==> src/rtl/sample_ringbuf_if.sv <==
// sample_ringbuf_if: bundle of the sample FIFO's handshake and status signals.
//   master modport : upstream writer + resampler reader (drive push/pop/offset/clr)
//   slave modport  : sample_ringbuf itself (drives data/fill/status/flags)
// Signals:
//   push_i, wdata_i   write one sample
//   pop_i, offset_i   discard oldest / select sample by age (0 = oldest)
//   clr_i             clear sticky flags
//   data_o            combinational read of the selected sample
//   fill_o, full_o, primed_o, overflow_o, underflow_o  status
interface sample_ringbuf_if #(
    parameter int DEPTH_LOG2 = 5,
    parameter int WIDTH      = 24,
    parameter int OFFSET_W   = 4
);
    logic                  push_i;
    logic [WIDTH-1:0]      wdata_i;
    logic                  full_o;
    logic                  pop_i;
    logic [OFFSET_W-1:0]   offset_i;
    logic [WIDTH-1:0]      data_o;
    logic [DEPTH_LOG2:0]   fill_o;
    logic                  primed_o;
    logic                  clr_i;
    logic                  overflow_o;
    logic                  underflow_o;

    modport master (
        output push_i, wdata_i, pop_i, offset_i, clr_i,
        input  full_o, data_o, fill_o, primed_o, overflow_o, underflow_o
    );

    modport slave (
        input  push_i, wdata_i, pop_i, offset_i, clr_i,
        output full_o, data_o, fill_o, primed_o, overflow_o, underflow_o
    );
endinterface

==> src/rtl/sample_ringbuf.sv <==
// sample_ringbuf: single-channel sample FIFO feeding the resampler FIR.
// Upstream pushes one sample at a time; the resampler reads any of the oldest
// 2^OFFSET_W samples by offset (combinational) and pops the oldest.
// Ports:
//   clk  single clock, all state on posedge
//   rst  synchronous active-high reset (pointers, fill, flags; not memory)
//   rb   sample_ringbuf_if.slave - push/pop/offset/clr in, data/status out
module sample_ringbuf #(
    parameter int DEPTH_LOG2 = 5,
    parameter int WIDTH      = 24,
    parameter int OFFSET_W   = 4,
    parameter int PRIME      = 16
) (
    input  logic            clk,
    input  logic            rst,
    sample_ringbuf_if.slave rb
);
    localparam int DEPTH = 1 << DEPTH_LOG2;
    localparam logic [DEPTH_LOG2:0] FULL_LVL  = (DEPTH_LOG2+1)'(DEPTH);
    localparam logic [DEPTH_LOG2:0] PRIME_LVL = (DEPTH_LOG2+1)'(PRIME);

    logic [WIDTH-1:0]      mem_q [DEPTH];
    logic [DEPTH_LOG2-1:0] wptr_q, wptr_d;
    logic [DEPTH_LOG2-1:0] rptr_q, rptr_d;
    logic [DEPTH_LOG2:0]   fill_q, fill_d;
    logic                  ovf_q, ovf_d;
    logic                  unf_q, unf_d;

    logic                  full;
    logic                  pop_acc;
    logic                  push_acc;
    logic [DEPTH_LOG2-1:0] rd_idx;

    assign full     = (fill_q == FULL_LVL);
    assign pop_acc  = rb.pop_i && (fill_q != '0);
    // A pop in the same cycle frees the slot being written when full.
    assign push_acc = rb.push_i && (!full || pop_acc);

    // Index add wraps naturally at DEPTH_LOG2 bits.
    assign rd_idx = rptr_q + DEPTH_LOG2'(rb.offset_i);

    always_comb begin
        rb.data_o = '0;
        // Offsets past the fill level read as silence.
        if ((DEPTH_LOG2+1)'(rb.offset_i) < fill_q)
            rb.data_o = mem_q[rd_idx];
    end

    always_comb begin
        wptr_d = wptr_q;
        rptr_d = rptr_q;
        fill_d = fill_q;
        if (push_acc) wptr_d = wptr_q + 1'b1;
        if (pop_acc)  rptr_d = rptr_q + 1'b1;
        if (push_acc && !pop_acc)      fill_d = fill_q + 1'b1;
        else if (pop_acc && !push_acc) fill_d = fill_q - 1'b1;
        // New events win over a same-cycle clear.
        ovf_d = (ovf_q && !rb.clr_i) || (rb.push_i && !push_acc);
        unf_d = (unf_q && !rb.clr_i) || (rb.pop_i && !pop_acc);
    end

    always_ff @(posedge clk) begin
        if (rst) begin
            wptr_q <= '0;
            rptr_q <= '0;
            fill_q <= '0;
            ovf_q  <= 1'b0;
            unf_q  <= 1'b0;
        end else begin
            wptr_q <= wptr_d;
            rptr_q <= rptr_d;
            fill_q <= fill_d;
            ovf_q  <= ovf_d;
            unf_q  <= unf_d;
        end
    end

    // Storage is not reset; fill gating on the read side hides stale data.
    always_ff @(posedge clk) begin
        if (!rst && push_acc)
            mem_q[wptr_q] <= rb.wdata_i;
    end

    assign rb.full_o      = full;
    assign rb.fill_o      = fill_q;
    assign rb.primed_o    = (fill_q >= PRIME_LVL);
    assign rb.overflow_o  = ovf_q;
    assign rb.underflow_o = unf_q;
endmodule

==> src/flat_wrapper.sv <==
// flat-port wrapper written by rule: the top's interface ports become plain ports
module sample_ringbuf_flat 
#(
    parameter int DEPTH_LOG2 = 5,
    parameter int WIDTH      = 24,
    parameter int OFFSET_W   = 4,
    parameter int PRIME      = 16
)
  (clk, rst, rb_push_i, rb_wdata_i, rb_pop_i, rb_offset_i, rb_clr_i, rb_full_o, rb_data_o, rb_fill_o, rb_primed_o, rb_overflow_o, rb_underflow_o);
  sample_ringbuf_if #(.DEPTH_LOG2(DEPTH_LOG2), .WIDTH(WIDTH), .OFFSET_W(OFFSET_W)) rb_i ();
  input  logic clk;
  input  logic rst;
  input wire logic [$bits(rb_i.push_i)-1:0] rb_push_i;
  input wire logic [$bits(rb_i.wdata_i)-1:0] rb_wdata_i;
  input wire logic [$bits(rb_i.pop_i)-1:0] rb_pop_i;
  input wire logic [$bits(rb_i.offset_i)-1:0] rb_offset_i;
  input wire logic [$bits(rb_i.clr_i)-1:0] rb_clr_i;
  output wire logic [$bits(rb_i.full_o)-1:0] rb_full_o;
  output wire logic [$bits(rb_i.data_o)-1:0] rb_data_o;
  output wire logic [$bits(rb_i.fill_o)-1:0] rb_fill_o;
  output wire logic [$bits(rb_i.primed_o)-1:0] rb_primed_o;
  output wire logic [$bits(rb_i.overflow_o)-1:0] rb_overflow_o;
  output wire logic [$bits(rb_i.underflow_o)-1:0] rb_underflow_o;
  assign rb_i.push_i = rb_push_i;
  assign rb_i.wdata_i = rb_wdata_i;
  assign rb_i.pop_i = rb_pop_i;
  assign rb_i.offset_i = rb_offset_i;
  assign rb_i.clr_i = rb_clr_i;
  assign rb_full_o = rb_i.full_o;
  assign rb_data_o = rb_i.data_o;
  assign rb_fill_o = rb_i.fill_o;
  assign rb_primed_o = rb_i.primed_o;
  assign rb_overflow_o = rb_i.overflow_o;
  assign rb_underflow_o = rb_i.underflow_o;
  sample_ringbuf #(.DEPTH_LOG2(DEPTH_LOG2), .WIDTH(WIDTH), .OFFSET_W(OFFSET_W), .PRIME(PRIME)) u_core (.clk(clk), .rst(rst), .rb(rb_i));
endmodule
==> config.mk <==
export PLATFORM = ihp-sg13g2
export DESIGN_NAME = sample_ringbuf_flat
export DESIGN_NICKNAME = d
export VERILOG_FILES = /design/src/rtl/sample_ringbuf_if.sv /design/src/rtl/sample_ringbuf.sv /design/src/flat_wrapper.sv
export SDC_FILE = /design/constraint.sdc
export NUM_CORES = 1
export LEC_CHECK = 0
export BUFFER_PORTS_ARGS = -buffer_cell sg13g2_buf_2
export CAP_MARGIN = 20
export CORE_UTILIZATION = 45
export CTS_CLUSTER_SIZE = 4
export DETAILED_ROUTE_END_ITERATION = 6
export GPL_ROUTABILITY_DRIVEN = 0
export PLACE_DENSITY = 0.64
export SYNTH_ARGS = -nofsm -noshare
export SYNTH_HDL_FRONTEND = slang
export SYNTH_SLANG_ARGS = --single-unit
==> constraint.sdc <==
create_clock -name clk -period 1.6 [get_ports clk]
set_clock_uncertainty 0.2 [all_clocks]
set_input_delay 0.08 -clock clk [delete_from_list [all_inputs] [get_ports clk]]
set_output_delay 0.08 -clock clk [all_outputs]
set_load 0.03 [all_outputs]
==> results_dict.tcl, run 1 <==
set metrics [dict create \
    startpoint_type "flop" \
    wl_metal4_mm 1.69 \
    wl_per_cell_um 34.6 \
    postLayoutCellArea_um2 95300 \
    p_per_area_nw_per_um2 767 \
    vias_per_cell 5.88 \
    outcome "finished with violations" \
    drv_fanout 1 \
    timing.final.crit_share 1.43 \
    syn_area_um2 69500 \
    post-route-min-period_ns 2.29 \
    start_util 0.455 \
    grt_max_degree 17 \
    muxShareOfSynthArea 0.332 \
    worstMarginPinSlew_ns 0.254 \
    area_growth_pct 37.2 \
    synthSimpleGateAreaFrac 0.0189 \
    setup_viol 799 \
    synth_top_area_frac 0.554 \
    fillers 6515 \
    drive_gt1_frac 0.201 \
    cp.required_ns 1.32 \
    drc 0 \
    multiInputGateArea_um2 25600 \
    num_io_pins 67 \
    violations "max-fanout violations, negative setup slack" \
    leakagePower_nw 4660 \
    synth_comb_area_leader "multiplexers" \
    grt_pass1_vias 24900 \
    synth_compound_area_frac 0.00921 \
    fin_nets 3873 \
    first_iter_violations 941 \
    clk_pin_slew_ns 0.02 \
    critPathKind "reg2out" \
    endpoint_kind "primary output" \
    clk_latency_ns 0.41 \
    finalHoldViolCount 0 \
    drt.antenna.violating_nets 0 \
    fmax_ghz 0.437 \
    rsz0062_at_grt "yes" \
    synth_area_per_cell_um2 29.3 \
    setup_ws_ns -0.687 \
    relSlewSlack 0.899 \
    antenna_found_initial 0 \
    grt_pass1_wl_mm 196 \
    total_power_mw 73.1 \
    overflow 0 \
    diodes 0 \
    cts_tree "built" \
    seq_area_um2 38500 \
    drv_cap 0 \
    core-area_um2 153000 \
    cts.path.max_buffers 4 \
    htree_levels 5 \
    ys.flop_type "dfrbpq_1" \
    slowest_stage "dfrbpq_2" \
    dr_wl_metal3_mm 59.2 \
    synth.area.top_cells "dfrbpq_1, mux2_1, mux4_1" \
    peakVddDrop_v 0.0158 \
    yosysSeqAreaShare 0.554 \
    synth-xor-area-share 0.00501 \
    chipWidth_um 428 \
    rows 103 \
    vias 22600 \
    dieArea_um2 183000 \
    ys_warn_count 1 \
    final_util 0.624 \
    tap_cells 0 \
    grt_usage 0.0918 \
    synth_top_area_cell "dfrbpq_1" \
    synth-seq-cells 786 \
    wirelength_mm 133 \
    placed_area_um2 78100 \
    detail_route.first_pass.iterations 5 \
    crit_fanout 8 \
    place_hpwl_mm 95.1 \
    cts_buffers 246 \
    synth_cell_types 40 \
    clock_sinks 786 \
    portBuffers 66 \
    maxSlewViolCount 0 \
    crit_path_cell_trace "xor2_1 -> xnor2_1 -> buf_2 -> buf_8 -> buf_16 -> buf_2 -> mux4_1 -> mux2_1 -> a22oi_1 -> nand2_2 -> buf_8" \
    wl_metal2_mm 72.2 \
    hold_path.class "in2reg" \
    max_stage_delay_ns 0.20 \
    fp.dieH_um 428 \
    arrival_ns 2.01 \
    cts_root_buf "buf_16" \
    synthCells 2374 \
]
==> cells by family (layout without fill, tap and decap cells) <==
kind of cell,after synthesis,in the layout
flip-flops,786,786
XOR/XNOR,24,24
AO/OA/AOI/OAI,59,59
AND/OR/NAND/NOR,144,144
buffers and inverters,299,989
other,1,786
multiplexers,1061,1061
==> critical path, delay by kind of cell, from the launching register on <==
family,cells,cell delay [ns]
flip-flops,1,0.20
AO/OA/AOI/OAI,1,0.20
AND/OR/NAND/NOR,1,0.10
XOR/XNOR,2,0.23
buffers and inverters,5,0.55
multiplexers,2,0.30
==> where the power goes <==
part	internal, mW	total [mW]	switching [mW]
clock	22.7	30.9	8.15
combinational	9.03	13.4	4.33
sequential	28.4	28.8	0.479
total	60.1	73.1	13.0
==> timing repair <==
action,in CTS,in global routing
resized for setup,137,230
hold endpoints to repair,673,0
setup buffers,61,91
endpoints found under the setup margin,753,801
cloned,0,0
hold buffers,31,0
pin swaps,67,53
==> synth_stat cells, types with 2 or more instances <==
cell type	number
buf_16	49
inv_1	10
nor2b_1	2
nand3_1	13
a22oi_1	50
xnor2_1	15
nand2_1	41
buf_1	45
buf_4	41
nand2b_1	4
mux2_2	3
dfrbpq_1	786
buf_8	54
or4_1	2
nand4_1	4
nor2_2	25
a221oi_1	2
nor2_1	29
and2_1	3
nand3b_1	4
mux4_1	192
dlygate4sd2_1	40
nor2b_2	3
nor3_1	3
a21oi_1	2
or2_1	3
xor2_1	9
buf_2	59
and3_1	2
o21ai_1	4
mux2_1	866
==> placed cells by master (no fill, tap or decap), types with 7 or more instances in the layout <==
cell type | Yosys | routed
mux2_1 | 866 | 854
tiehi | 1 | 786
dfrbpq_1 | 786 | 779
buf_16 | 49 | 385
buf_1 | 45 | 265
mux4_1 | 192 | 192
buf_8 | 54 | 191
buf_2 | 59 | 79
a22oi_1 | 50 | 50
dlygate4sd3_1 | 0 | 31
nor2_2 | 25 | 29
buf_4 | 41 | 26
nor2_1 | 29 | 25
nand2_2 | 0 | 25
nand2_1 | 41 | 16
xnor2_1 | 15 | 15
mux2_2 | 3 | 15
nand3_1 | 13 | 13
inv_1 | 10 | 9
xor2_1 | 9 | 9
dfrbpq_2 | 0 | 7
==> registers in the layout (all words and copies together) (netlist names) <==
signal / cells
u_core.rb.underflow_o: 1
u_core.rptr_q: 5
u_core.rb.overflow_o: 1
u_core.mem_q: 768
u_core.rb.fill_o: 6
u_core.wptr_q: 5
==> metal layers <==
metal   part of all wire  GRT usage  vias to the layer above
Metal1                 -          -                    11800
Metal2              0.54      0.220                    10600
Metal3              0.44      0.152                      266
Metal4             0.013   0.000569                        0
Metal5                 0          0                        -
==> cell type report <==
class | instances | area share
Inverter | 11 | 0.000666
Clock buffer | 256 | 0.120
Timing Repair Buffer | 721 | 0.148
Tie cell | 786 | 0.0598
Clock inverter | 1 | 0.0000761
Sequential cell | 786 | 0.404
Multi-Input combinational cell | 1288 | 0.268
==> stage by stage <==
stage / hold slack [ns] / std cells / setup TNS (ns) / setup WS [ns]
floorplan: 0.0193 / 3159 / -26.14 / -0.0495
global placement: 0.0893 / 3428 / -53.14 / -0.428
detailed placement: 0.0915 / 3428 / -66.75 / -0.440
CTS: 0.00944 / 3769 / -71.55 / -0.785
global route: 0.0307 / 3849 / -251.66 / -0.859
finish: 0.0874 / 3849 / -158.26 / -0.687
==> path summary, 6_finish.rpt <==
check / startpoint / endpoint / slack, ns / cells after the start
setup / recovery: u_core.rptr_q[1]$_SDFFE_PP0P_ / rb_data_o[10] / -0.69 / 11
hold / removal: rb_wdata_i[0] / u_core.mem_q[9][0]$_DFFE_PP_ / 0.09 / 3
hold reg to reg: u_core.mem_q[12][17]$_DFFE_PP_ / u_core.mem_q[12][17]$_DFFE_PP_ / 0.11 / 1
setup reg to reg: u_core.rb.fill_o[1]$_SDFFE_PP0P_ / u_core.mem_q[4][15]$_DFFE_PP_ / -0.24 / 12
Power figures use the tool's default switching activity.
==> inputs of run 2 (changes only) <==
- CORE_ASPECT_RATIO: default -> 0.6
==> run 2 against run 1 <==
Compared with the run above:
- register-to-register slack about the same
- largest power group unchanged
- utilization decreased by 1.1 points
- the flow still finishes with violations (max-fanout violations, negative setup slack)
- critical path type unchanged
- clock power about the same
- final area down 1.5%
==> results_dict.tcl, run 2 (synthesis results as in run 1) <==
set metrics [dict create \
    p_per_area_nw_per_um2 777 \
    chipWidth_um 542 \
    drv_cap 0 \
    tap_cells 0 \
    fmax_ghz 0.424 \
    finalHoldViolCount 0 \
    overflow 0 \
    clk_latency_ns 0.43 \
    worstMarginPinSlew_ns 0.352 \
    detail_route.first_pass.iterations 4 \
    mostFrequentLayoutCell "mux2_1" \
    post-route-min-period_ns 2.36 \
    startpoint_type "flop" \
    largest-register "u_core.mem_q" \
    leakagePower_nw 4730 \
    antenna_found_initial 0 \
    grt_pass1_wl_mm 205 \
    place_hpwl_mm 102 \
    maxSlewViolCount 0 \
    clock_sinks 786 \
    tns_ns -117.81 \
    cts_tree "built" \
    fin_nets 3846 \
    max_stage_delay_ns 0.20 \
    endpoint_kind "primary output" \
    cts.path.max_buffers 4 \
    setup_viol 796 \
    diodes 0 \
    wirelength_mm 139 \
    cp.required_ns 1.32 \
    area_growth_pct 35.1 \
    grt_pass1_vias 25300 \
    cts_buffers 246 \
    vias_per_cell 5.88 \
    violations "max-fanout violations, negative setup slack" \
    core-area_um2 153000 \
    relSlewSlack 0.860 \
    final_cell_mix "mux2_1, tiehi, dfrbpq_1" \
    crit_fanout 6 \
    fillers 6679 \
    largest_register_ffs 768 \
    drt.antenna.violating_nets 0 \
    grt_max_degree 17 \
    grt_usage 0.0966 \
    final_util 0.613 \
    critPathKind "reg2out" \
    fp.dieH_um 339 \
    crit_buf_inv 6 \
    htree_levels 5 \
    outcome "finished with violations" \
    dp_worst_setup_slack_ns -0.431 \
    start_util 0.453 \
    crit_path_cell_trace "a22oi_1 -> nor3_2 -> buf_1 -> mux2_1 -> a221oi_1 -> buf_2 -> and2_1 -> buf_8 -> buf_16 -> a22oi_1 -> buf_2 -> nand2_2 -> buf_8" \
    rsz0062_at_grt "yes" \
    hold_ws_ns 0.0934 \
    timing.final.crit_share 1.48 \
    critical-path-top-delay-family "buffers and inverters" \
    clk_pin_slew_ns 0.02 \
    cts_root_buf "buf_16" \
    drc 0 \
    num_io_pins 67 \
    wl_per_cell_um 36.4 \
    setup_ws_ns -0.761 \
    drv_fanout 1 \
    drive_gt1_frac 0.200 \
    rows 80 \
    peakVddDrop_v 0.0149 \
    dieArea_um2 184000 \
    vias 22500 \
    hold_path.class "in2reg" \
    first_iter_violations 843 \
    slowest_stage "dfrbpq_2" \
    portBuffers 66 \
    arrival_ns 2.08 \
]
[run 2: cell count changes in the layout (fill, tap and decap cells not counted), sizes merged]
cell         change
buf             -21
dlygate4sd3      -1
[run 2: repair_timing]
item	CTS	global route
hold buffers	30	0
pin swaps	48	50
setup endpoints to repair	796	796
gates resized for setup	186	64
setup buffers	76	52
hold endpoints to repair	664	0
[run 2: worst reg2reg max path, stage delays in order, from the launching register on]
cell,delay [ns]
dfrbpq_2,0.20
nor4_2,0.17
nand3b_1,0.15
nor2_2,0.15
nor2_2,0.08
buf_1,0.07
nand3_1,0.06
buf_8,0.10
buf_8,0.07
nor2_2,0.04
buf_8,0.11
buf_4,0.09
buf_8,0.08
mux2_1,0.14
[run 2: per-stage QoR]
step / cell area, um2 / std cells / power [mW]
floorplan: 75400 / 3159 / 37.7
global placement: 78000 / 3409 / 41.2
detailed placement: 78000 / 3409 / 41.3
CTS: 93000 / 3776 / 72.6
global route: 93900 / 3827 / 74.6
finish: 93900 / 3827 / 73.0
[run 2: layer usage]
layer   GRT usage  vias to the layer above  wire (um)
Metal5          0                        -          7
Metal4  0.0000899                        2       1110
Metal1          -                    11700          -
Metal2      0.207                    10600      67000
Metal3      0.181                      175      71100
[run 2: layout make-up]
type                    instances  area (um2)  area share
clock buffers                 261       11500       0.122
clock inverters                 1        7.26   0.0000773
inverters                      11        61.7    0.000657
multi-input cells            1288       25500       0.272
flip-flops and latches        786       38500       0.410
tie cells                     786        5700      0.0607
repair buffers                694       12700       0.135
[run 2: where the power goes]
part	internal (mW)	switching, mW
sequential	28.4	0.479
combinational	8.67	4.40
clock	22.8	8.28
[run 2: path summary, 6_finish.rpt]
path                                                  startpoint                        endpoint  slack [ns]  depth (start not counted)
worst max-delay path               u_core.rptr_q[1]$_SDFFE_PP0P_                    rb_data_o[4]       -0.76                         13
worst min-delay path                              rb_wdata_i[16]  u_core.mem_q[18][16]$_DFFE_PP_        0.09                          3
worst max register to register  u_core.rb.fill_o[3]$_SDFFE_PP0P_  u_core.mem_q[11][12]$_DFFE_PP_       -0.23                         13
worst min register to register     u_core.mem_q[0][14]$_DFFE_PP_   u_core.mem_q[0][14]$_DFFE_PP_        0.11                          1
